File: src/rtl/demux_route_pkg.sv
// Shared definitions for the 1x8 demux packet router: channel count,
// select width and the sequencer state encoding.
package demux_route_pkg;

    localparam int NUM_CH = 8;
    localparam int SEL_W  = 3;

    typedef enum logic [1:0] {
        ST_IDLE  = 2'd0,
        ST_BURST = 2'd1,
        ST_DROP  = 2'd2
    } state_t;

endpackage

File: src/rtl/demux8_route_ctrl_demux1x8.sv
// Plain 1-to-8 demultiplexer: routes d to output i{s0,s1,s2}, with s0 as
// the most significant select bit. All other outputs are held low.
module demux1x8 (
    input  logic d,
    input  logic s0,
    input  logic s1,
    input  logic s2,
    output logic i0,
    output logic i1,
    output logic i2,
    output logic i3,
    output logic i4,
    output logic i5,
    output logic i6,
    output logic i7
);

    logic [2:0] idx;

    assign idx = {s0, s1, s2};
    assign i0  = d & (idx == 3'd0);
    assign i1  = d & (idx == 3'd1);
    assign i2  = d & (idx == 3'd2);
    assign i3  = d & (idx == 3'd3);
    assign i4  = d & (idx == 3'd4);
    assign i5  = d & (idx == 3'd5);
    assign i6  = d & (idx == 3'd6);
    assign i7  = d & (idx == 3'd7);

endmodule

File: src/rtl/demux8_route_ctrl.sv
// Packet router/sequencer for the 1x8 demux datapath. Locks the channel
// select per packet, forwards beats through one output register with
// per-channel backpressure and drops packets aimed at disabled channels.
// Optional build macro DEMUX_PKT_CNT_EN adds 8-bit per-channel
// delivered-packet counters on pkt_cnt; without it pkt_cnt is tied to 0.
module demux8_route_ctrl #(
    parameter int DATA_W = 8,
    parameter int LEN_W  = 4
) (
    input  logic              clk,
    input  logic              rst,
    input  logic              in_valid,
    output logic              in_ready,
    input  logic [DATA_W-1:0] in_data,
    input  logic [2:0]        in_dest,
    input  logic [LEN_W-1:0]  in_len,
    input  logic [7:0]        ch_en,
    output logic [7:0]        out_valid,
    input  logic [7:0]        out_ready,
    output logic [DATA_W-1:0] out_data,
    output logic [2:0]        sel,
    output logic              busy,
    output logic              drop_pulse,
    output logic [63:0]       pkt_cnt
);

    import demux_route_pkg::*;

    localparam logic [LEN_W-1:0] LEN_ONE = LEN_W'(1);

    state_t            state;
    state_t            state_next;
    logic              o_vld;
    logic [LEN_W-1:0]  remaining;
    logic [LEN_W-1:0]  remaining_next;
    logic              pipe_free;
    logic              accept;
    logic              load;
    logic              drop_next;

    // The output register can take a beat when empty or draining this cycle;
    // dropped beats never touch it, so DROP always accepts.
    assign pipe_free = ~o_vld | out_ready[sel];
    assign in_ready  = (state == ST_DROP) ? 1'b1 : pipe_free;
    assign accept    = in_valid & in_ready;
    assign busy      = (state != ST_IDLE);

    // Sequencer state register
    always_ff @(posedge clk) begin
        if (rst) begin
            state <= ST_IDLE;
        end else begin
            state <= state_next;
        end
    end

    // Next-state, beat-count and load/drop decisions for the accepted beat
    always_comb begin
        state_next     = state;
        remaining_next = remaining;
        load           = 1'b0;
        drop_next      = 1'b0;
        case (state)
            ST_IDLE: begin
                if (accept) begin
                    remaining_next = in_len;
                    if (ch_en[in_dest]) begin
                        load = 1'b1;
                        if (in_len != '0) begin
                            state_next = ST_BURST;
                        end
                    end else if (in_len != '0) begin
                        state_next = ST_DROP;
                    end else begin
                        drop_next = 1'b1;
                    end
                end
            end
            ST_BURST: begin
                if (accept) begin
                    load           = 1'b1;
                    remaining_next = remaining - LEN_ONE;
                    if (remaining == LEN_ONE) begin
                        state_next = ST_IDLE;
                    end
                end
            end
            ST_DROP: begin
                if (accept) begin
                    remaining_next = remaining - LEN_ONE;
                    if (remaining == LEN_ONE) begin
                        drop_next  = 1'b1;
                        state_next = ST_IDLE;
                    end
                end
            end
            default: begin
                state_next = ST_IDLE;
            end
        endcase
    end

    // Output register: a load overrides a same-cycle drain so there is no bubble
    always_ff @(posedge clk) begin
        if (rst) begin
            o_vld      <= 1'b0;
            out_data   <= '0;
            sel        <= '0;
            remaining  <= '0;
            drop_pulse <= 1'b0;
        end else begin
            remaining  <= remaining_next;
            drop_pulse <= drop_next;
            if (load) begin
                o_vld    <= 1'b1;
                out_data <= in_data;
                if (state == ST_IDLE) begin
                    sel <= in_dest;
                end
            end else if (out_ready[sel]) begin
                o_vld <= 1'b0;
            end
        end
    end

    demux1x8 u_valid_decode (
        .d  (o_vld),
        .s0 (sel[2]),
        .s1 (sel[1]),
        .s2 (sel[0]),
        .i0 (out_valid[0]),
        .i1 (out_valid[1]),
        .i2 (out_valid[2]),
        .i3 (out_valid[3]),
        .i4 (out_valid[4]),
        .i5 (out_valid[5]),
        .i6 (out_valid[6]),
        .i7 (out_valid[7])
    );

`ifdef DEMUX_PKT_CNT_EN
    logic [7:0]       cnt [NUM_CH];
    logic             cnt_inc;
    logic [SEL_W-1:0] cnt_ch;

    // A delivered packet completes when a loaded beat also returns to IDLE
    always_comb begin
        cnt_inc = 1'b0;
        cnt_ch  = sel;
        if (load && (state_next == ST_IDLE)) begin
            cnt_inc = 1'b1;
            cnt_ch  = (state == ST_IDLE) ? in_dest : sel;
        end
    end

    // Per-channel wrapping packet counters
    always_ff @(posedge clk) begin
        if (rst) begin
            for (int i = 0; i < NUM_CH; i++) begin
                cnt[i] <= '0;
            end
        end else if (cnt_inc) begin
            cnt[cnt_ch] <= cnt[cnt_ch] + 8'd1;
        end
    end

    for (genvar g = 0; g < NUM_CH; g++) begin : g_cnt_out
        assign pkt_cnt[8*g +: 8] = cnt[g];
    end
`else
    assign pkt_cnt = '0;
`endif

endmodule

File: config.mk
export PLATFORM = ihp-sg13g2
export DESIGN_NAME = demux8_route_ctrl
export DESIGN_NICKNAME = d
export VERILOG_FILES = /design/src/rtl/demux_route_pkg.sv /design/src/rtl/demux8_route_ctrl_demux1x8.sv /design/src/rtl/demux8_route_ctrl.sv
export SDC_FILE = /design/constraint.sdc
export NUM_CORES = 1
export LEC_CHECK = 0
export ABC_AREA = 1
export BUFFER_PORTS_ARGS = -buffer_cell sg13g2_buf_2
export CORE_MARGIN = 25
export CORE_UTILIZATION = 47
export CTS_CLUSTER_SIZE = 5
export DETAILED_ROUTE_END_ITERATION = 16
export PLACE_DENSITY_LB_ADDON = 0.2
export SYNTH_ARGS = -nofsm -noshare
export SYNTH_HDL_FRONTEND = slang
export SYNTH_HIERARCHICAL = 1
export SYNTH_SLANG_ARGS = --single-unit
File: constraint.sdc
create_clock -name clk -period 1.9 [get_ports clk]
set_clock_uncertainty 0.15 [all_clocks]
set_input_delay 0.475 -clock clk [delete_from_list [all_inputs] [get_ports clk]]
set_output_delay 0.475 -clock clk [all_outputs]
set_load 0.02 [all_outputs]
Yosys cells after proc, flatten, opt, wreduce, memory -nomap -nowiden

Index checks and enable logic that the tools add are counted.
Widths: inputs -> output; s select.

Add/sub/neg operators: 1
Order comparisons: 2
Equal/unequal tests: 14
Muxes and demuxes: 27
Bitwise operators: 11
Reduce and logical (&&, ||, !) cells: 10

Operators by type and width:

| kind                | count |
|---|---|
| $mux 1              | 13 |
| $eq 3x3->1 const B  | 4 |
| $mux 2              | 6 |
| $and 1x1->1         | 9 |
| $lt 3x4->1 const B  | 2 |
| $mux 4              | 2 |
| $pmux 4 s2          | 1 |
| $bmux 1 s3          | 2 |
| $eq 3x2->1 const B  | 2 |
| $reduce_bool 2->1   | 3 |
| $eq 4x1->1 const B  | 1 |
| $ne 2x1->1 const B  | 2 |
| $ne 2x2->1 const B  | 2 |
| $pmux 1 s2          | 2 |
| $pmux 2 s2          | 1 |
| $reduce_and 4->1    | 1 |
| $reduce_bool 4->1   | 1 |
| $sub 4x1->4 const B | 1 |
| $eq 3x1->1 const B  | 1 |
| $logic_not 3->1     | 1 |
| $reduce_and 3->1    | 1 |
| $eq 2x1->1 const B  | 1 |
| $eq 2x2->1 const B  | 1 |
| $logic_not 2->1     | 1 |
| 4 further kinds     | 4 |

Register bits: 19
Logic and storage cells: 71

Longest topological paths before layout

Gate-level depths: netlist of run 1.

Depth in word-level cells: 8
Depth in mapped cells: 12

Modules after synthesis

The synthesis of run 1 kept the hierarchy.

Modules (own cells, without submodules):

| module            | times used | cells each | area an instance (µm²) | sequential area each (µm²) |
|---|---|---|---|---|
| demux8_route_ctrl | 1          | 218        | 2,605.5                | 930.8 |
| demux1x8          | 1          | 17         | 145.2                  | 0.0 |

Least setup slack after synthesis of run 1

No wires, ideal clock.

Path kind: in2reg
From: input out_ready[7]
To: register out_data[0]
Setup time: 0.128 ns
Arrival time: 1.203 ns
Path slack: 0.420 ns
Cell stages on the path: 12
Cell sequence: inv_1 nand2_1 nand3_1 nand3_1 nand2_2 nand2_2 nand2_2 inv_2 nand2_2 inv_4 nor2_1 nor3_2

Cells in the longest elaborated chain, start to end: 7

RTL lines:

| item                             | RTL line                                         | source |
|---|---|---|
| start, declared                  | demux8_route_ctrl.sv:19                          | `input logic [7:0] out_ready,` |
| $bmux 1 s3 (*)                   | demux8_route_ctrl.sv:43                          | `assign pipe_free = ~o_vld \| out_ready[sel];` |
| $mux 1 (not written as such) (*) | demux8_route_ctrl.sv:43                          |  |
| $or 1x1->1 (*)                   | demux8_route_ctrl.sv:43                          |  |
| $mux 1 (*)                       | demux8_route_ctrl.sv:44                          | `assign in_ready = (state == ST_DROP) ? 1'b1 : pipe_free;` |
| named net in_ready               | demux8_route_ctrl.sv:13                          | `output logic in_ready,` |
| $and 1x1->1 (*)                  | demux8_route_ctrl.sv:45                          | `assign accept = in_valid & in_ready;` |
| $mux 1, on equally long branches | demux8_route_ctrl.sv:80, demux8_route_ctrl.sv:65 |  |
| $pmux 1 s2 (*)                   | demux8_route_ctrl.sv:63                          | `case (state)` |
| end signal, assigned             | demux8_route_ctrl.sv:116                         | `out_data <= in_data;` |
| end, declared                    | demux8_route_ctrl.sv:20                          | `output logic [DATA_W-1:0] out_data,` |

The timed path passes the listed nets; every way through them passes the cells marked *. The select of a mux whose other input is x is not followed.
A chain may end at the register's enable or synchronous reset.

Final worst setup path of run 1

From: register sel[2]
To: output in_ready

Cells in the longest elaborated chain, start to end: 4

RTL lines:

| item                         | RTL line                 | source |
|---|---|---|
| start, declared              | demux8_route_ctrl.sv:21  | `output logic [2:0] sel,` |
| start signal, assigned       | demux8_route_ctrl.sv:118 | `sel <= in_dest;` |
| $bmux 1 s3                   | demux8_route_ctrl.sv:43  |  |
| $mux 1 (not written as such) | demux8_route_ctrl.sv:43  |  |
| $or 1x1->1                   | demux8_route_ctrl.sv:43  |  |
| $mux 1                       | demux8_route_ctrl.sv:44  |  |
| end, declared                | demux8_route_ctrl.sv:13  |  |

Every way passes these cells. The select of a mux whose other input is x is not followed.

==> qor.yml, run 1 <==
finalHoldViolCount: 0
fillers: 317
grt_pass1_wl_um: 10100
dieArea_um2: 16000
drt-pass1-iter-count: 4
regArea_um2: 931
diodes: 0
cp.arrival_ns: 1.03
yosysTopAreaCellShare_pct: 33.8
core_area_um2: 5450
initial_core_util_pct: 50.5
layout.nets: 354
nWellTaps: 0
dieWidth_um: 127
crit_path_end_kind: "primary output"
use_metal2_pct: 14.7
drv_fanout: 0
crit_chain: "buf_1 -> nand2b_1 -> nand2_1 -> nand3_1 -> nand2_2 -> nand2_2 -> buf_2"
syn_area_um2: 2750
port_buffers: 55
multiInputGateArea_um2: 1180
cts_max_level: 2
powerDensity_nw_per_um2: 334
start_kind: "flop"
yosys-top-cells-area: "dfrbpq_1 (34%), buf_1 (17%), nor2_1 (7.9%)"
yosysWarnings: 4
peakVddDrop_uv: 3260
fin_cells: 319
final.setup.tns_ns: 0
synth_flop_cell: "dfrbpq_1"
slew_violations: 0
synth_top_area_cell: "dfrbpq_1"
grt-busiest-layer: "Metal2"
routed-wl-metal3_um: 3100
use_metal3_pct: 9.50
drc_errors: 0
rsz0062_at_grt: "no"
vias: 1332
ys_seq_area_share_pct: 33.8
synth.most_common_cell: "buf_1"
crit_slowest_cell: "dfrbpq_1"
cts_num_sinks: 19
maxCapViolations: 0
cts_resized: 0
syn_inst: 235
io_pins: 120
use_metal4_pct: 0
antenna_found_initial: 0
grt-ovfl-total: 0
power.static_leakage_nw: 133
clock_latency_ns: 0.18
dp.cells: 313
wl_metal4_um: 3
synth.distinct_cells: 22
setup-violations-final: 0
clkSlewWorstSetupHoldPaths_ns: 0.04
wl_metal2_um: 3950
min_path_type: "flop to flop"
wirelength_um: 7060
netlist_top_cells_count: "buf_1 (65), nor2_1 (30), a21oi_1 (21)"
maxSlewHeadroom_pct: 90.4
viasPerCell: 4.18
synth_seq_cells: 19
syn2layout_area_growth_pct: 27.0
fin_crit_sh_pct: 87.4
finalCriticalPeriod_ns: 1.66
avgRoutedWirePerCell_um: 22.1
cts_buffers: 5
critPathMaxStageDelay_ns: 0.19
gp_congestion: 0.562
tightest_slew_ns: 0.240
die_h_um: 127
worstSetupPathType: "flop to primary output"
dp_hpwl_um: 6390
max_freq_ghz: 0.603
grt_pass1_vias: 1470
drt_iter0_drc: 52
grt_max_degree: 9
drive_gt1_share_pct: 28.5
syn_area_per_cell_um2: 11.7
cts_root_buffer: "buf_4"
cts_setup_buffers: 0
path_max_fanout: 8
required_ns: 1.27
status: "finished, final reports clean"
ant_nets: 0
clockBufferDepth: 2
num_rows: 19
grtUsageTotal_pct: 5.90
ctsHoldBuffers: 0
cts_tree: "done"
path_common_cell: "nand2_2"
[worst max-delay path, delay by kind of cell, from the launching register on]
kind,cells,cell delay (ns)
buffers and inverters,2,0.29
and+or+nand+nor,5,0.37
DFF,1,0.19
[path summary, 6_finish.rpt]
check | startpoint | slack [ns] | cells after the start | end
max | sel[2] | 0.24 | 7 | in_ready
min | state[0] | 0.17 | 2 | state[0]
max reg2reg | sel[2] | 0.36 | 13 | out_data[0]
min reg2reg | state[0] | 0.17 | 2 | state[0]
[final cells by class]
cell class / count / share of cell area [%]
Inverter: 22 / 4.41
Clock inverter: 1 / 0.156
Multi-Input combinational cell: 127 / 33.7
Sequential cell: 19 / 26.6
Tie cell: 83 / 17.2
Timing Repair Buffer: 62 / 15.7
Clock buffer: 5 / 2.08
[metal layers]
metal	share of wire [%]	up-vias
Metal5	0	-
Metal2	56	551
Metal1	-	779
Metal3	44	2
Metal4	0.043	0
[kinds of logic (layout without fill, tap and decap cells)]
family                    after synthesis  after routing  share of synthesized area [%]
buffers and inverters                  87             90                           22.8
other                                   2             83                          0.528
DFF                                    19             19                           33.8
and+or+nand+nor                        94             94                           31.4
AOI/OAI and AO/OA                      30             30                           9.89
xor gates and xnor gates                3              3                           1.58
[per-stage QoR]
| stage | utilization [%] | total power [mW] | area (µm²) | hold WS (ns) | setup slack [ns] |
|---|---|---|---|---|---|
| floorplan | - | 0.903 | 3340 | 0.146 | 0.420 |
| global placement | 62.7 | 0.972 | 3420 | 0.164 | 0.230 |
| detailed placement | 62.7 | 0.979 | 3420 | 0.162 | 0.189 |
| CTS | 64.2 | 1.16 | 3490 | 0.174 | 0.219 |
| global route | 64.2 | 1.23 | 3490 | 0.196 | 0.116 |
| finish | 64.2 | 1.17 | 3490 | 0.174 | 0.240 |
[power breakdown]
part           internal (mW)  total [mW]  switching [mW]
combinational          0.116       0.345           0.229
sequential             0.607       0.634          0.0271
clock                 0.0982       0.187          0.0891
total                  0.821        1.17           0.345
[cells in the final DEF, fill, tap and decap left out, types with 7 or more instances in the layout]
master    count
tielo        64
buf_2        55
nor2_1       30
a21oi_1      21
dfrbpq_1     19
tiehi        19
nand2_1      16
inv_1        14
nand3_1      12
nand2_2       9
o21ai_1       9
nor3_2        8
nand2b_1      7
buf_1         7
[sequential cells by signal, indices dropped and copies added (netlist names)]
name,flops
out_data,8
remaining,4
sel,3
state,2
drop_pulse,1
o_vld,1
(Power assumes the default switching activity.)
==> inputs of run 2 (changes only) <==
--- a/config.mk
+++ b/config.mk
@@ -9,6 +9,7 @@
 export BUFFER_PORTS_ARGS = -buffer_cell sg13g2_buf_2
 export CORE_MARGIN = 25
 export CORE_UTILIZATION = 47
+export CTS_BUF_LIST = sg13g2_buf_8 sg13g2_buf_16
 export CTS_CLUSTER_SIZE = 5
 export DETAILED_ROUTE_END_ITERATION = 16
 export PLACE_DENSITY_LB_ADDON = 0.2
==> constraint.sdc (replaced) <==
create_clock -name clk -period 2 [get_ports clk]
set_clock_uncertainty 0.15 [all_clocks]
set_input_delay 0.5 -clock clk [delete_from_list [all_inputs] [get_ports clk]]
set_output_delay 0.5 -clock clk [all_outputs]
set_load 0.02 [all_outputs]
==> run 2 against run 1 <==
Against the previous run: clock power is 51% higher; utilization is 0.83 points higher; sequential power is 4.9% lower; register-to-register slack better by 0.09 ns; via count is 1.6% higher; combinational power is 5% lower; first-iteration DRC count is 1.9% higher; largest power group unchanged.
==> qor.yml, run 2 (synthesis results as in run 1) <==
dieArea_um2: 16000
peakVddDrop_uv: 4960
clock_latency_ns: 0.14
startpoint: "out_ready[5]"
tightest_slew_ns: 0.245
drive_gt1_share_pct: 28.5
cp.arrival_ns: 1.04
place_area_um2: 3420
fin_cells: 319
fin_crit_sh_pct: 84.4
nWellTaps: 0
rsz0062_at_grt: "no"
cts_max_level: 2
max_freq_ghz: 0.592
design_area_um2: 3540
hp-start: "out_data[5]"
drt_iter0_drc: 53
power.static_leakage_nw: 132
vias: 1353
drv_fanout: 0
crit_chain: "buf_2 -> nand2b_1 -> nand2_1 -> nand3_1 -> nand2_2 -> nand2_2 -> buf_2"
maxCapViolations: 0
cts_resized: 0
critPathMaxStageDelay_ns: 0.11
hold_end: "out_data[5]"
dp_hpwl_um: 6290
fillers: 317
final_common_cell: "tielo"
status: "finished, final reports clean"
dieWidth_um: 127
wirelength_um: 7040
gp_congestion: 0.563
finalCriticalPeriod_ns: 1.69
powerDensity_nw_per_um2: 343
io_pins: 120
grt_pass1_wl_um: 9870
final_core_util_pct: 65.0
rr_endpoint: "out_data[3]"
core_area_um2: 5450
syn2layout_area_growth_pct: 28.7
num_rows: 19
port_buffers: 55
path_max_fanout: 4
viasPerCell: 4.24
start_kind: "primary input"
dp.cells: 313
reg2reg_depth: 12
crit_path_end_kind: "primary output"
ctsHoldBuffers: 0
ant_nets: 0
layout.nets: 354
slew_violations: 0
die_h_um: 127
cts_buffers: 5
setup-violations-final: 0
drt-pass1-iter-count: 4
required_ns: 1.35
cts_setup_buffers: 0
place_ws_ns: 0.259
largest_reg_flops: 8
cts_tree: "done"
top_register: "out_data"
min_path_type: "flop to flop"
top_regs: "out_data: 8 flops, remaining: 4 flops, sel: 3 flops"
grt-ovfl-total: 0
rr_startpoint: "sel[2]"
final.setup.tns_ns: 0
hold_ws_ns: 0.175
cts_root_buffer: "buf_8"
crit_slowest_cell: "buf_2"
grt_max_degree: 9
final_cell_mix: "tielo (64), buf_2 (55), nor2_1 (30), a21oi_1 (21)"
crit_family: "simple AND/OR/NAND/NOR gates"
initial_core_util_pct: 50.5
crit_buf_inv: 2
grt_pass1_vias: 1442
worst_slack_ns: 0.311
rrSetupSlack_ns: 0.45
diodes: 0
avgRoutedWirePerCell_um: 22.1
drc_errors: 0
worstSetupPathType: "primary input to primary output"
maxSlewHeadroom_pct: 90.2
clkSlewWorstSetupHoldPaths_ns: 0.03
finalPower_mw: 1.22
cts_num_sinks: 19
antenna_found_initial: 0
grtUsageTotal_pct: 5.78
finalHoldViolCount: 0
clockBufferDepth: 2
hold-path-cell-count: 2
run 2: cell types whose count changed in the layout (fill, tap and decap cells not counted):
cell	delta
buf_4	-5
buf_8	+5
run 2: final cells by class:
cell class | count | area [µm²] | share of cell area, %
timing repair buffer | 62 | 550 | 15.5
sequential | 19 | 931 | 26.3
inverter | 22 | 154 | 4.36
clock buffer | 5 | 118 | 3.33
multi-input combinational | 127 | 1180 | 33.3
clock inverter | 1 | 5.44 | 0.154
tie | 83 | 602 | 17.0
run 2: worst max path at each step:
| stage | to | slack (ns) | depth (start not counted) |
|---|---|---|---|
| 3_5_place_dp | out_data[3] | 0.26 | 11 |
| 5_1_grt | out_data[3] | 0.23 | 11 |
| 4_1_cts | in_ready | 0.30 | 7 |
| 2_1_floorplan | in_ready | 0.49 | 6 |
| 6_report | in_ready | 0.31 | 7 |
| 3_3_place_gp | out_data[7] | 0.31 | 11 |
run 2: report_power, final:
group | switching [mW] | total (mW) | internal (mW)
Clock | 0.0973 | 0.283 | 0.185
Sequential | 0.0247 | 0.603 | 0.578
Combinational | 0.219 | 0.329 | 0.111
Total | 0.341 | 1.22 | 0.874
run 2: metal layers:
metal | up-vias | wire length [µm] | track usage (%)
Metal4 | 0 | 63 | 0
Metal1 | 780 | - | -
Metal2 | 557 | 3850 | 14.2
Metal5 | - | 0 | 0
Metal3 | 16 | 3130 | 9.46
run 2: worst reg2reg max path: cells and delay by family (launching register included):
kind / cells / stage delay, ns
flops: 1 / 0.18
buf+inv: 3 / 0.39
simple gates: 9 / 0.70
==> inputs of run 3 (changes only) <==
--- a/config.mk
+++ b/config.mk
@@ -5,10 +5,10 @@
 export SDC_FILE = /design/constraint.sdc
 export NUM_CORES = 1
 export LEC_CHECK = 0
-export ABC_AREA = 1
+export ABC_AREA = 0
 export BUFFER_PORTS_ARGS = -buffer_cell sg13g2_buf_2
 export CORE_MARGIN = 25
-export CORE_UTILIZATION = 47
+export CORE_UTILIZATION = 40
 export CTS_BUF_LIST = sg13g2_buf_8 sg13g2_buf_16
 export CTS_CLUSTER_SIZE = 5
 export DETAILED_ROUTE_END_ITERATION = 16
==> constraint.sdc (replaced) <==
create_clock -name clk -period 1.55 [get_ports clk]
set_clock_uncertainty 0.15 [all_clocks]
set_input_delay 0.3875 -clock clk [delete_from_list [all_inputs] [get_ports clk]]
set_output_delay 0.3875 -clock clk [all_outputs]
set_load 0.02 [all_outputs]
==> run 3 against run 2 <==
Against the previous run: global-route usage decreased by 0.47 points; first-iteration DRC count fell by 17%; critical path type unchanged; clock power up 29%; register-to-register slack worse by 0.38 ns; highest routed layer unchanged; flip-flop and latch count unchanged; design area rose by 7.3%; worst setup slack lost 0.30 ns.
==> qor.yml, run 3 <==
status: "finished, final reports clean"
top_register: "out_data"
yosysWarnings: 4
ant_nets: 0
final_common_cell: "tielo"
critPathMaxStageDelay_ns: 0.21
design_area_um2: 3800
netlist_top_cells_count: "buf_1 (68), nor2b_1 (26), dfrbpq_1 (19)"
syn_area_um2: 2790
grt_pass1_vias: 1433
ys_seq_area_share_pct: 33.3
finalPower_mw: 1.52
num_rows: 21
fin_crit_sh_pct: 99.6
maxSlewHeadroom_pct: 91.5
syn_area_per_cell_um2: 13.0
synth_flop_cell: "dfrbpq_1"
dieArea_um2: 17800
initial_core_util_pct: 42.4
required_ns: 1.01
cts_tree: "done"
port_buffers: 55
maxCapViolations: 0
synth_seq_cells: 19
clockBufferDepth: 2
crit_chain: "buf_8 -> mux2_2 -> nor3_2 -> nor4_2 -> nor2_2 -> nand2_2 -> buf_8"
final.setup.tns_ns: 0
cts_buffers: 5
syn_inst: 215
worstSetupPathType: "primary input to primary output"
antenna_found_initial: 0
drive_gt1_share_pct: 26.9
synth_top_area_cell: "dfrbpq_1"
slew_violations: 0
wirelength_um: 7260
yosysTopAreaCellShare_pct: 33.3
avgRoutedWirePerCell_um: 23.3
worst_slack_ns: 0.00688
layout.nets: 347
start_kind: "primary input"
top_regs: "out_data: 8 flops, remaining: 4 flops, sel: 3 flops"
grtUsageTotal_pct: 5.31
yosys-top-cells-area: "dfrbpq_1 (33%), buf_1 (18%), mux2_1 (10%)"
final_core_util_pct: 57.6
dp_hpwl_um: 6320
vias: 1351
grt_max_degree: 9
tightest_slew_ns: 0.213
final_cell_mix: "tielo (64), buf_2 (56), nor2b_1 (26), tiehi (19)"
core_area_um2: 6590
rsz0062_at_grt: "yes"
synth.most_common_cell: "buf_1"
place_ws_ns: -0.0431
cts_max_level: 2
largest_reg_flops: 8
setup-violations-final: 0
dp.cells: 303
drt-pass1-iter-count: 4
finalHoldViolCount: 0
peakVddDrop_uv: 3950
nWellTaps: 0
hold_ws_ns: 0.170
die_h_um: 134
crit_path_end_kind: "primary output"
dieWidth_um: 134
drv_fanout: 0
clkSlewWorstSetupHoldPaths_ns: 0.02
powerDensity_nw_per_um2: 401
clock_latency_ns: 0.14
cts_num_sinks: 19
crit_slowest_cell: "nor4_2"
cp.arrival_ns: 1.01
finalCriticalPeriod_ns: 1.54
place_area_um2: 3560
drt_iter0_drc: 44
gp_congestion: 0.568
fin_cells: 312
path_common_cell: "buf_8"
syn2layout_area_growth_pct: 35.9
synth.distinct_cells: 29
path_max_fanout: 3
drc_errors: 0
viasPerCell: 4.33
power.static_leakage_nw: 191
cts_root_buffer: "buf_8"
grt_pass1_wl_um: 10100
max_freq_ghz: 0.648
min_path_type: "flop to flop"
diodes: 0
grt-ovfl-total: 0
ctsHoldBuffers: 0
io_pins: 120
-- run 3: worst paths after layout --
| path | startpoint | end | slack [ns] | cells past startpoint |
|---|---|---|---|---|
| max | out_ready[0] | in_ready | 0.007 | 7 |
| min | remaining[3] | remaining[3] | 0.17 | 2 |
| max reg2reg | sel[2] | remaining[2] | 0.07 | 9 |
| min reg2reg | remaining[3] | remaining[3] | 0.17 | 2 |
-- run 3: cell families after synthesis --
kind of cell | share of synthesized area, %
mux | 13.2
compound gates | 7.40
flops | 33.3
other cells | 0.519
buf+inv | 19.9
simple gates | 25.7
-- run 3: report_power, final --
part	total, mW	switching (mW)	internal (mW)
Combinational	0.406	0.226	0.180
Clock	0.364	0.125	0.239
Sequential	0.753	0.0267	0.726
Total	1.52	0.377	1.15
-- run 3: final cells by class --
cell class	count	area (µm²)
multi-input combinational	116	1330
tie	83	602
fill	387	2790
sequential	19	933
clock inverter	1	5.44
inverter	9	49.0
clock buffer	5	118
timing repair buffer	79	757
-- run 3: metal layers --
layer,GRT usage [%],vias to the layer above,routed length [µm]
Metal5,0,-,0
Metal1,-,772,-
Metal4,0,0,33
Metal3,8.62,10,3300
Metal2,13.1,569,3920
-- run 3: repair_timing --
| item | CTS | global route |
|---|---|---|
| setup endpoints to repair | 1 | 6 |
| pin swaps | 0 | 6 |
| gates resized for setup | 3 | 9 |
| setup buffers | 1 | 2 |
-- run 3: worst max-delay path: cells and delay by family --
family | cells | cell delay (ns)
buf+inv | 2 | 0.13
mux | 1 | 0.10
simple gates | 4 | 0.39
